`src/rtl/hazard_ctrl_pkg.sv`:
```
// Shared types and constants for the pipeline hazard controller.
package hazard_ctrl_pkg;

    typedef enum logic [1:0] {
        RUN    = 2'd0,
        DRAIN  = 2'd1,
        HALTED = 2'd2
    } hz_state_t;

    localparam logic [4:0] XZR          = 5'd31;
    localparam logic [1:0] DRAIN_CYCLES = 2'd3;

    // A load into the zero register never creates a real dependency.
    function automatic logic load_use(input logic       mem_read,
                                      input logic [4:0] rd,
                                      input logic [4:0] rn,
                                      input logic [4:0] rm);
        return mem_read && (rd != XZR) && ((rd == rn) || (rd == rm));
    endfunction

endpackage

```
`src/rtl/hazard_ctrl_if.sv`:
```
// Pipeline-side signals of the hazard controller; master = pipeline, slave = controller.
interface hazard_ctrl_if #(
    parameter int CW = 16
);
    logic [4:0]    rn_D;
    logic [4:0]    rm_D;
    logic          halt_D;
    logic          memRead_E;
    logic [4:0]    rd_E;
    logic          branchTaken_M;
    logic          pcWrite;
    logic          ifidWrite;
    logic          flush_D;
    logic          flush_E;
    logic          flush_M;
    logic          pcSrc;
    logic          halted;
    logic [CW-1:0] stallCount;
    logic [CW-1:0] flushCount;

    modport master (
        output rn_D, rm_D, halt_D, memRead_E, rd_E, branchTaken_M,
        input  pcWrite, ifidWrite, flush_D, flush_E, flush_M, pcSrc, halted,
               stallCount, flushCount
    );

    modport slave (
        input  rn_D, rm_D, halt_D, memRead_E, rd_E, branchTaken_M,
        output pcWrite, ifidWrite, flush_D, flush_E, flush_M, pcSrc, halted,
               stallCount, flushCount
    );
endinterface

```
`src/rtl/hazard_ctrl_sat_counter.sv`:
```
// Event counter that sticks at all-ones instead of wrapping.
module sat_counter #(
    parameter int W = 16
) (
    input  logic         clk,
    input  logic         reset,
    input  logic         inc,
    output logic [W-1:0] count
);
    always_ff @(posedge clk or negedge reset) begin
        if (!reset) begin
            count <= '0;
        end else if (inc && (count != {W{1'b1}})) begin
            count <= count + 1'b1;
        end
    end
endmodule

```
`src/rtl/hazard_ctrl.sv`:
```
// Stall/flush/halt controller for a five-stage pipeline; control outputs are
// combinational from state and inputs, state and counters are registered.
module hazard_ctrl
    import hazard_ctrl_pkg::*;
#(
    parameter int CW = 16
) (
    input  logic          clk,
    input  logic          reset,
    hazard_ctrl_if.slave  bus,
    output hz_state_t     state_dbg
);
    hz_state_t  state, state_nxt;
    logic [1:0] drain_cnt, drain_nxt;
    logic       lu, br;
    logic       stall_ev, flush_ev;
    logic       pc_write, ifid_write, fl_d, fl_e, fl_m, pc_src, halted_o;

    assign lu = load_use(bus.memRead_E, bus.rd_E, bus.rn_D, bus.rm_D);
    assign br = bus.branchTaken_M;

    always_ff @(posedge clk or negedge reset) begin
        if (!reset) begin
            state     <= RUN;
            drain_cnt <= 2'd0;
        end else begin
            state     <= state_nxt;
            drain_cnt <= drain_nxt;
        end
    end

    always_comb begin
        state_nxt = state;
        drain_nxt = drain_cnt;
        case (state)
            RUN: begin
                if (br) begin
                    drain_nxt = 2'd0;
                end else if (!lu && bus.halt_D) begin
                    state_nxt = DRAIN;
                    drain_nxt = DRAIN_CYCLES;
                end
            end
            DRAIN: begin
                // A taken branch means the halt was fetched down the wrong path.
                if (br) begin
                    state_nxt = RUN;
                    drain_nxt = 2'd0;
                end else begin
                    drain_nxt = drain_cnt - 2'd1;
                    if (drain_cnt == 2'd1) state_nxt = HALTED;
                end
            end
            HALTED: begin
                state_nxt = HALTED;
            end
            default: begin
                state_nxt = RUN;
                drain_nxt = 2'd0;
            end
        endcase
    end

    // Reset presents the free-running RUN outputs regardless of inputs.
    always_comb begin
        pc_write   = 1'b1;
        ifid_write = 1'b1;
        fl_d       = 1'b0;
        fl_e       = 1'b0;
        fl_m       = 1'b0;
        pc_src     = 1'b0;
        halted_o   = 1'b0;
        stall_ev   = 1'b0;
        flush_ev   = 1'b0;
        if (reset) begin
            case (state)
                RUN, DRAIN: begin
                    if (br) begin
                        pc_src   = 1'b1;
                        fl_d     = 1'b1;
                        fl_e     = 1'b1;
                        fl_m     = 1'b1;
                        flush_ev = 1'b1;
                    end else if (state == RUN && lu) begin
                        pc_write   = 1'b0;
                        ifid_write = 1'b0;
                        fl_e       = 1'b1;
                        stall_ev   = 1'b1;
                    end else if (state == DRAIN || bus.halt_D) begin
                        pc_write   = 1'b0;
                        ifid_write = 1'b0;
                        fl_d       = 1'b1;
                    end
                end
                HALTED: begin
                    pc_write   = 1'b0;
                    ifid_write = 1'b0;
                    fl_d       = 1'b1;
                    fl_e       = 1'b1;
                    fl_m       = 1'b1;
                    halted_o   = 1'b1;
                end
                default: ;
            endcase
        end
    end

    assign bus.pcWrite   = pc_write;
    assign bus.ifidWrite = ifid_write;
    assign bus.flush_D   = fl_d;
    assign bus.flush_E   = fl_e;
    assign bus.flush_M   = fl_m;
    assign bus.pcSrc     = pc_src;
    assign bus.halted    = halted_o;
    assign state_dbg     = state;

    sat_counter #(.W(CW)) u_stall_cnt (
        .clk   (clk),
        .reset (reset),
        .inc   (stall_ev),
        .count (bus.stallCount)
    );

    sat_counter #(.W(CW)) u_flush_cnt (
        .clk   (clk),
        .reset (reset),
        .inc   (flush_ev),
        .count (bus.flushCount)
    );
endmodule
```
`src/flat_wrapper.sv`:
```
// flat-port wrapper written by rule: the top's interface ports become plain ports
module hazard_ctrl_flat import hazard_ctrl_pkg::*;
#(
    parameter int CW = 16
)
  (clk, reset, state_dbg, bus_rn_D, bus_rm_D, bus_halt_D, bus_memRead_E, bus_rd_E, bus_branchTaken_M, bus_pcWrite, bus_ifidWrite, bus_flush_D, bus_flush_E, bus_flush_M, bus_pcSrc, bus_halted, bus_stallCount, bus_flushCount);
  hazard_ctrl_if #(.CW(CW)) bus_i ();
  input  logic clk;
  input  logic reset;
  output hz_state_t state_dbg;
  input wire logic [$bits(bus_i.rn_D)-1:0] bus_rn_D;
  input wire logic [$bits(bus_i.rm_D)-1:0] bus_rm_D;
  input wire logic [$bits(bus_i.halt_D)-1:0] bus_halt_D;
  input wire logic [$bits(bus_i.memRead_E)-1:0] bus_memRead_E;
  input wire logic [$bits(bus_i.rd_E)-1:0] bus_rd_E;
  input wire logic [$bits(bus_i.branchTaken_M)-1:0] bus_branchTaken_M;
  output wire logic [$bits(bus_i.pcWrite)-1:0] bus_pcWrite;
  output wire logic [$bits(bus_i.ifidWrite)-1:0] bus_ifidWrite;
  output wire logic [$bits(bus_i.flush_D)-1:0] bus_flush_D;
  output wire logic [$bits(bus_i.flush_E)-1:0] bus_flush_E;
  output wire logic [$bits(bus_i.flush_M)-1:0] bus_flush_M;
  output wire logic [$bits(bus_i.pcSrc)-1:0] bus_pcSrc;
  output wire logic [$bits(bus_i.halted)-1:0] bus_halted;
  output wire logic [$bits(bus_i.stallCount)-1:0] bus_stallCount;
  output wire logic [$bits(bus_i.flushCount)-1:0] bus_flushCount;
  assign bus_i.rn_D = bus_rn_D;
  assign bus_i.rm_D = bus_rm_D;
  assign bus_i.halt_D = bus_halt_D;
  assign bus_i.memRead_E = bus_memRead_E;
  assign bus_i.rd_E = bus_rd_E;
  assign bus_i.branchTaken_M = bus_branchTaken_M;
  assign bus_pcWrite = bus_i.pcWrite;
  assign bus_ifidWrite = bus_i.ifidWrite;
  assign bus_flush_D = bus_i.flush_D;
  assign bus_flush_E = bus_i.flush_E;
  assign bus_flush_M = bus_i.flush_M;
  assign bus_pcSrc = bus_i.pcSrc;
  assign bus_halted = bus_i.halted;
  assign bus_stallCount = bus_i.stallCount;
  assign bus_flushCount = bus_i.flushCount;
  hazard_ctrl #(.CW(CW)) u_core (.clk(clk), .reset(reset), .bus(bus_i), .state_dbg(state_dbg));
endmodule
```
`config.mk`:
```
export PLATFORM = ihp-sg13g2
export DESIGN_NAME = hazard_ctrl_flat
export DESIGN_NICKNAME = d
export VERILOG_FILES = /design/src/rtl/hazard_ctrl_pkg.sv /design/src/rtl/hazard_ctrl_if.sv /design/src/rtl/hazard_ctrl_sat_counter.sv /design/src/rtl/hazard_ctrl.sv /design/src/flat_wrapper.sv
export SDC_FILE = /design/constraint.sdc
export NUM_CORES = 1
export LEC_CHECK = 0
export BUFFER_PORTS_ARGS = -buffer_cell sg13g2_buf_2
export CAP_MARGIN = 10
export CORE_MARGIN = 18
export CORE_UTILIZATION = 52
export CTS_CLUSTER_DIAMETER = 50
export DETAILED_ROUTE_END_ITERATION = 8
export PLACE_DENSITY = 0.81
export SYNTH_ARGS = -nofsm -noshare
export SYNTH_HDL_FRONTEND = slang
export SYNTH_SLANG_ARGS = --single-unit
```
`constraint.sdc`:
```
create_clock -name clk -period 1.3 [get_ports clk]
set_input_delay 0.195 -clock clk [delete_from_list [all_inputs] [get_ports clk]]
set_output_delay 0.195 -clock clk [all_outputs]
set_load 0.03 [all_outputs]
```
==> flow_summary.ini, run 1 <==
[floorplan]
initial_core_util = 0.532
die_h_um = 117
coreArea_um2 = 6360
tapCellCount = 0
num_io_pins = 61
dieArea_um2 = 13600
placementRows = 21
die_w_um = 117

[finish]
stdcell_count = 280
final_core_util = 0.676
area_growth_pct = 27.1
drive_above_1_share = 0.307
n_antenna_cell = 0
final_nets = 298

[routing]
wl_metal2_um = 3580
wl_metal4_um = 117
via_per_inst = 5.37
finalWirelength_um = 6300
metal3_length_um = 2600
firstDrtPassIters = 4
ant_nets = 0
drt_iter0_drc = 75
num_vias = 1503
post-route-drc-count = 0
wl_per_cell_um = 22.5

[global_route]
grt_max_degree = 9
first_global_vias = 1586
grt_pass1_wl_um = 10000
track_usage = 0.0659
overflow = 0
antenna_found_initial = 0

[cts]
cts_buffers = 9
cts_htree_levels = 3
insertion_delay_ns = 0.22
cts_buffer_depth = 2
cts.sink_count = 36
cts_tree = built
root_buffer = buf_4
clkTransAtPathRegs_ns = 0.04

[yosys]
seq_area_frac_synth = 0.521
yosys_warnings = 1
synthCells = 185
syn_nets = 205
synth_seq_cells = 36
synth_top_area_cell = dfrbpq_1
synth_top_cells_by_area = dfrbpq_1, xnor2_1, xor2_1
mappedNetlistArea_um2 = 3380
avgSynthCellArea_um2 = 18.3
yosys.area.top_type_share = 0.521
yosysUniqueCellTypes = 30

[worst_setup_path]
cp.arrival_ns = 1.04
critPathRequiredTime_ns = 1.11
r2r_cells = 5
start_kind = input port
end_kind = output port
crit_fanout = 4
critical_path_class = input port to output port

[run]
cap_violations = 0

[timing]
fin_crit_sh = 0.949
drv_slew = 0
rsz0062_at_grt = true
final-setup-viol-count = 0
max_freq_ghz = 0.811
finalSetupTns_ns = 0
clock_skew_ns = 0.00418
drv_fanout = 0
maxSlewHeadroom = 0.907
min_period_ns = 1.23
tightest_slew_ns = 0.234
final-hold-violation-count = 0

[power]
vdd_drop_max_mv = 6.55
power_leakage_nw = 153
p_per_area_nw_per_um2 = 492

[placed_design]
gp_congestion = 0.545
dp.cells = 260
dpl.hpwl_um = 4940
io_buffers = 60

[min_path]
hold_path.class = input port to asynchronous set/reset pin

[status]
status = finished clean
## area by class of cell
type | count | area (um2)
fill | 325 | 2060
sequential | 36 | 1760
multi-input combinational | 134 | 1510
timing repair buffer | 86 | 813
clock buffer | 9 | 131
inverter | 11 | 59.9
clock inverter | 4 | 21.8
## state kept, by name, summed over array words and instances (netlist names)
register	cells
u_core.drain_cnt	2
u_core.state_dbg	2
u_core.u_flush_cnt.count	16
u_core.u_stall_cnt.count	16
## metal layers
layer | track usage | share of wire | vias up
Metal2 | 0.172 | 0.57 | 638
Metal5 | 0 | 0 | -
Metal1 | - | - | 846
Metal3 | 0.101 | 0.41 | 19
Metal4 | 0 | 0.019 | 0
## final timing paths
check | startpoint | to | slack [ns]
max in group asynchronous | reset | u_core.u_stall_cnt.count[9]$_DFFE_PN0P_ | 0.57
hold / removal | reset | u_core.u_flush_cnt.count[12]$_DFFE_PN0P_ | 0.20
min in group clk | bus_halt_D | u_core.drain_cnt[1]$_DFFE_PN0P_ | 0.28
setup / recovery | bus_rm_D[3] | bus_flush_E | 0.07
setup reg to reg | u_core.u_stall_cnt.count[1]$_DFFE_PN0P_ | u_core.u_stall_cnt.count[14]$_DFFE_PN0P_ | 0.07
hold reg to reg | u_core.u_flush_cnt.count[5]$_DFFE_PN0P_ | u_core.u_flush_cnt.count[5]$_DFFE_PN0P_ | 0.29
## cell usage in the layout (no fill, tap or decap)
cell,netlist,final
and4_2,1,1
buf_2,0,61
nand2_2,1,2
nor2b_1,2,2
buf_4,1,10
nor2_2,0,1
nor4_2,1,1
and2_1,4,4
a21oi_2,0,1
or2_2,1,1
buf_8,2,2
nand2b_1,4,4
buf_16,0,1
nand2_1,13,12
mux2_1,2,2
nand3_1,13,13
and3_1,2,2
nand4_1,8,8
inv_1,11,15
nor3_2,3,4
nor3_1,5,4
a221oi_1,2,2
nor4_1,1,1
and4_1,1,1
a22oi_1,3,3
o21ai_1,6,6
nor2_1,14,13
xor2_1,16,16
nor2b_2,1,1
xnor2_1,21,21
a21o_1,3,3
buf_1,1,21
a21oi_1,6,5
dfrbpq_1,36,36
## timing repair
action	CTS	global route
cloned	0	0
pin swaps	0	14
setup buffers	0	7
resized for setup	1	9
hold buffers	0	0
endpoints found under the setup margin	2	19
## report_power, final
group	switching (W)	total [W]	internal, W
sequential	0.00000374	0.00149	0.00149
clock	0.000247	0.000509	0.000262
combinational	0.0000588	0.000113	0.0000539
## logic make-up (layout without fill, tap and decap cells)
family,count (synthesis),count (layout),synth area share
compound gates,20,20,0.0616
xor+xnor,37,37,0.159
simple gates,75,75,0.210
buf+inv,15,110,0.0381
flops,36,36,0.521
mux,2,2,0.0107
## Yosys cell counts
cell type / count
dfrbpq_1: 36
xnor2_1: 21
a21oi_1: 6
and4_1: 1
and3_1: 2
a22oi_1: 3
nor2_1: 14
nor4_1: 1
nand2b_1: 4
o21ai_1: 6
nor4_2: 1
nand2_2: 1
a221oi_1: 2
nand4_1: 8
inv_1: 11
a21o_1: 3
xor2_1: 16
and4_2: 1
nand3_1: 13
nand2_1: 13
and2_1: 4
buf_4: 1
nor3_1: 5
mux2_1: 2
nor2b_1: 2
nor3_2: 3
or2_2: 1
buf_8: 2
nor2b_2: 1
buf_1: 1
## metrics by stage
step / hold slack, ns / power (W) / worst slack, ns / cell area, um2
2_1_floorplan: 0.292 / 0.00156 / -0.0283 / 3390
3_3_place_gp: 0.280 / 0.00161 / 0.000670 / 4010
3_5_place_dp: 0.281 / 0.00161 / -0.0465 / 4010
4_1_cts: 0.197 / 0.00212 / 0.00327 / 4170
5_1_grt: 0.191 / 0.00219 / -0.0305 / 4300
6_report: 0.203 / 0.00212 / 0.0666 / 4300
## worst max-delay path, cell delays in order
cell and delay, ns:
buf_16 0.06, xor2_1 0.11, nor3_2 0.11, a22oi_1 0.10, or2_2 0.18, a221oi_1 0.15
buf_2 0.15
Power figures use the tool's default switching activity.
==> run 2: changes to the inputs <==
GPL_TIMING_DRIVEN = 0   (was default)
==> flow_summary.ini, run 2 (synthesis gave the netlist of run 1 again) <==
[routing]
ant_nets = 0
wl_per_cell_um = 23.5
drt_iter0_drc = 50
firstDrtPassIters = 4
finalWirelength_um = 6690
num_vias = 1581
via_per_inst = 5.55
post-route-drc-count = 0

[status]
status = complete, but fails checks
violations = setup timing

[placed_design]
dp_slack_ns = -0.465
io_buffers = 60
dp.cells = 255
gp_congestion = 0.547
dpl.hpwl_um = 4820

[finish]
reg_top3 = u_core.u_flush_cnt.count (16), u_core.u_stall_cnt.count (16)
layout.area.seq_um2 = 1770
n_antenna_cell = 0
area_growth_pct = 34.0
final_nets = 303
stdcell_count = 285
multi_input_comb_area_um2 = 1520
final_common_cell = buf_2
most-common-layout-cells = buf_2, dfrbpq_1, buf_1
drive_above_1_share = 0.337
fill_cells = 286

[worst_setup_path]
critical_path.max_stage_delay_ns = 0.18
start_kind = input port
crit_fanout = 4
crit_chain = buf_2 -> xor2_1 -> nor3_2 -> a22oi_1 -> or2_2 -> buf_2 -> a221oi_1 -> buf_2
cpMostUsedCell = buf_2
cp.arrival_ns = 1.13
end_kind = output port
critical_path_class = input port to output port
crit_slowest_cell = or2_2
critPathRequiredTime_ns = 1.11

[power]
p_comb_frac = 0.060
intPower_w = 0.00182
p_switching_w = 0.000328
power_leakage_nw = 150
p_seq_frac = 0.696
vdd_drop_max_mv = 3.24
p_clk_frac = 0.244
p_per_area_nw_per_um2 = 474
sw_frac_of_total = 0.153
total_power_w = 0.00215

[cts]
cts_buffer_depth = 2
cts_hold_buf = 0
root_buffer = buf_4
cts_tree = built
cts_buffers = 9
cts_htree_levels = 3
insertion_delay_ns = 0.22
clkTransAtPathRegs_ns = 0.04
cts.sink_count = 36

[floorplan]
die_w_um = 117
initial_core_util = 0.532
placementRows = 21
dieArea_um2 = 13600
num_io_pins = 61
tapCellCount = 0
die_h_um = 117
coreArea_um2 = 6360

[timing]
final-hold-violation-count = 0
min_period_ns = 1.33
drv_fanout = 0
maxSlewHeadroom = 0.909
rsz0062_at_grt = true
worst_hold_slack_ns = 0.178
fin_crit_sh = 1.02
final-setup-viol-count = 1
drv_slew = 0
clock_skew_ns = 0.00424
max_freq_ghz = 0.753
worst_slack_ns = -0.0288
tightest_slew_ns = 0.229

[global_route]
grt_max_degree = 9
first_global_vias = 1567
track_usage = 0.0673
overflow = 0
antenna_found_initial = 0
grt_pass1_wl_um = 10100

[min_path]
hold_path.class = input port to asynchronous set/reset pin

[run]
cap_violations = 0
## run 2: through the flow
stage,util,area [um2],TNS (ns)
2_1_floorplan,-,3390,-0.0283
3_3_place_gp,0.618,3940,-5.17
3_5_place_dp,0.630,4010,-9.53
4_1_cts,0.674,4290,0
5_1_grt,0.713,4540,-0.337
6_report,0.713,4540,-0.0288
## run 2: cell type report
| class | count | area share |
|---|---|---|
| plain buffers | 2 | 0.00720 |
| clock buffers | 9 | 0.0288 |
| clock inverters | 4 | 0.00480 |
| inverters | 11 | 0.0132 |
| multi-input cells | 134 | 0.336 |
| flip-flops and latches | 36 | 0.390 |
| repair buffers | 89 | 0.220 |
## run 2: power groups by stage
stage	sequential [W]	combinational (W)	clock [W]
after floorplan	0.00151	0.0000416	0
after global placement	0.00151	0.0000936	0
after global routing	0.00149	0.000138	0.000582
after CTS	0.00149	0.000106	0.000532
after detailed placement	0.00151	0.000101	0
final	0.00149	0.000129	0.000525
## run 2: path summary, 6_finish.rpt
kind | startpoint | endpoint | slack [ns] | depth (start not counted)
setup / recovery | bus_rn_D[1] | bus_flush_E | -0.03 | 8
hold / removal | reset | u_core.u_flush_cnt.count[5]$_DFFE_PN0P_ | 0.18 | 1
setup reg to reg | u_core.state_dbg[1]$_DFFE_PN0P_ | u_core.u_stall_cnt.count[12]$_DFFE_PN0P_ | 0.03 | 7
hold reg to reg | u_core.u_flush_cnt.count[6]$_DFFE_PN0P_ | u_core.u_flush_cnt.count[6]$_DFFE_PN0P_ | 0.29 | 1
max in group asynchronous | reset | u_core.u_flush_cnt.count[6]$_DFFE_PN0P_ | 0.65 | 3
min in group clk | bus_halt_D | u_core.drain_cnt[1]$_DFFE_PN0P_ | 0.25 | 4
## run 2: repair_timing
action	CTS	global route
setup buffers	12	8
hold endpoints to repair	0	0
pin swaps	9	24
gates resized for setup	11	25
endpoints found under the setup margin	31	26
## run 2: per-layer routing
metal   wire length, um  track usage  vias up
Metal1                -            -      858
Metal2             3810        0.183      697
Metal3             2730       0.0979       26
Metal4              154            0        0
Metal5                0            0        -
## run 2: worst max-delay path: cells and delay by family
| kind | cells | cell delay, ns |
|---|---|---|
| AO/OA/AOI/OAI | 2 | 0.21 |
| buffers and inverters | 3 | 0.31 |
| AND/OR/NAND/NOR | 2 | 0.29 |
| XOR/XNOR | 1 | 0.12 |
==> run 3: changes to the inputs <==
TNS_END_PERCENT = 50   (was default)
==> flow_summary.ini, run 3 (synthesis gave the netlist of run 1 again) <==
[timing]
min_period_ns = 1.33
worst_hold_slack_ns = 0.179
worst_slack_ns = -0.0288
clock_skew_ns = 0.00424
maxSlewHeadroom = 0.909
rsz0062_at_grt = true
final-hold-violation-count = 0
max_freq_ghz = 0.753
drv_slew = 0
final-setup-viol-count = 1
fin_crit_sh = 1.02
tightest_slew_ns = 0.229
drv_fanout = 0

[status]
status = complete, but fails checks
violations = setup timing

[floorplan]
tapCellCount = 0
coreArea_um2 = 6360
die_w_um = 117
dieArea_um2 = 13600
num_io_pins = 61
initial_core_util = 0.532
die_h_um = 117
placementRows = 21

[routing]
finalWirelength_um = 6690
drt_iter0_drc = 51
via_per_inst = 5.52
wl_per_cell_um = 23.5
num_vias = 1572
firstDrtPassIters = 4
post-route-drc-count = 0
wl_metal2_um = 3800
wl_metal4_um = 170
ant_nets = 0
metal3_length_um = 2730
highest_layer = Metal4

[power]
intPower_w = 0.00182
vdd_drop_max_mv = 3.24
p_switching_w = 0.000327
p_per_area_nw_per_um2 = 473
p_seq_frac = 0.696
p_comb_frac = 0.060
p_clk_frac = 0.244
sw_frac_of_total = 0.152
total_power_w = 0.00215
power_leakage_nw = 150

[worst_setup_path]
cp.arrival_ns = 1.13
critPathRequiredTime_ns = 1.11
critical_path_class = input port to output port
start_kind = input port
end_kind = output port
crit_fanout = 4
r2r_cells = 7
reg2reg_slack_ns = 0.03

[run]
cap_violations = 0

[finish]
drive_above_1_share = 0.337
final_nets = 303
final_core_util = 0.713
n_antenna_cell = 0
most-common-layout-cells = buf_2, dfrbpq_1, buf_1
final_cell_area_um2 = 4540
area_growth_pct = 34.0
reg_top3 = u_core.u_flush_cnt.count (16), u_core.u_stall_cnt.count (16)
final_common_cell = buf_2

[min_path]
hold_path.class = input port to asynchronous set/reset pin

[placed_design]
gp_congestion = 0.547
io_buffers = 60
dpl.hpwl_um = 4820
dp_slack_ns = -0.465
place_area_um2 = 4010

[cts]
root_buffer = buf_4
cts_buffers = 9
clkTransAtPathRegs_ns = 0.04
cts_tree = built
cts_hold_buf = 0
cts_htree_levels = 3
insertion_delay_ns = 0.22
cts.sink_count = 36
cts_buffer_depth = 2

[global_route]
grt_pass1_wl_um = 10100
track_usage = 0.0673
antenna_found_initial = 0
grt_max_degree = 9
overflow = 0
first_global_vias = 1567
run 3: cell counts in the layout (fill, tap and decap cells not counted):
No cell type changed its count.
run 3: cell type report:
type	instances	area (um2)
Clock buffer	9	131
Sequential cell	36	1770
Multi-Input combinational cell	134	1520
Inverter	11	59.9
Timing Repair Buffer	89	998
Fill cell	286	1830
Buffer	2	32.7
Clock inverter	4	21.8
run 3: timing repair:
action                                 in CTS  in global routing
resized for setup                          11                 25
endpoints found under the hold margin       0                  0
setup endpoints to repair                  31                 26
pin swaps                                   9                 22
setup buffers                              12                  8
run 3: layer usage:
metal	GRT usage	vias up
Metal2	0.183	687
Metal3	0.0979	28
Metal5	0	-
Metal4	0	0
Metal1	-	857
run 3: final timing paths:
path	startpoint	endpoint
max	bus_rn_D[1]	bus_flush_E
min	reset	u_core.u_flush_cnt.count[5]$_DFFE_PN0P_
max reg2reg	u_core.state_dbg[1]$_DFFE_PN0P_	u_core.u_stall_cnt.count[12]$_DFFE_PN0P_
min reg2reg	u_core.u_flush_cnt.count[6]$_DFFE_PN0P_	u_core.u_flush_cnt.count[6]$_DFFE_PN0P_
max in group asynchronous	reset	u_core.u_flush_cnt.count[6]$_DFFE_PN0P_
min in group clk	bus_halt_D	u_core.drain_cnt[1]$_DFFE_PN0P_
run 3: critical path: stages:
cell      delay [ns]
buf_2           0.07
xor2_1          0.12
nor3_2          0.11
a22oi_1         0.08
or2_2           0.18
buf_2           0.09
a221oi_1        0.13
buf_2           0.15
run 3: power groups by stage:
stage / clock network [W] / registers (W) / logic, W
2_1_floorplan: 0 / 0.00151 / 0.0000416
3_3_place_gp: 0 / 0.00151 / 0.0000936
3_5_place_dp: 0 / 0.00151 / 0.000101
4_1_cts: 0.000532 / 0.00149 / 0.000106
5_1_grt: 0.000582 / 0.00149 / 0.000138
6_report: 0.000524 / 0.00149 / 0.000129
run 3: stage by stage:
stage | setup TNS (ns) | instances
after CTS | 0 | 280
final | -0.0288 | 285
after floorplan | -0.0283 | 185
after detailed placement | -9.53 | 255
after global routing | -0.342 | 285
after global placement | -5.17 | 245
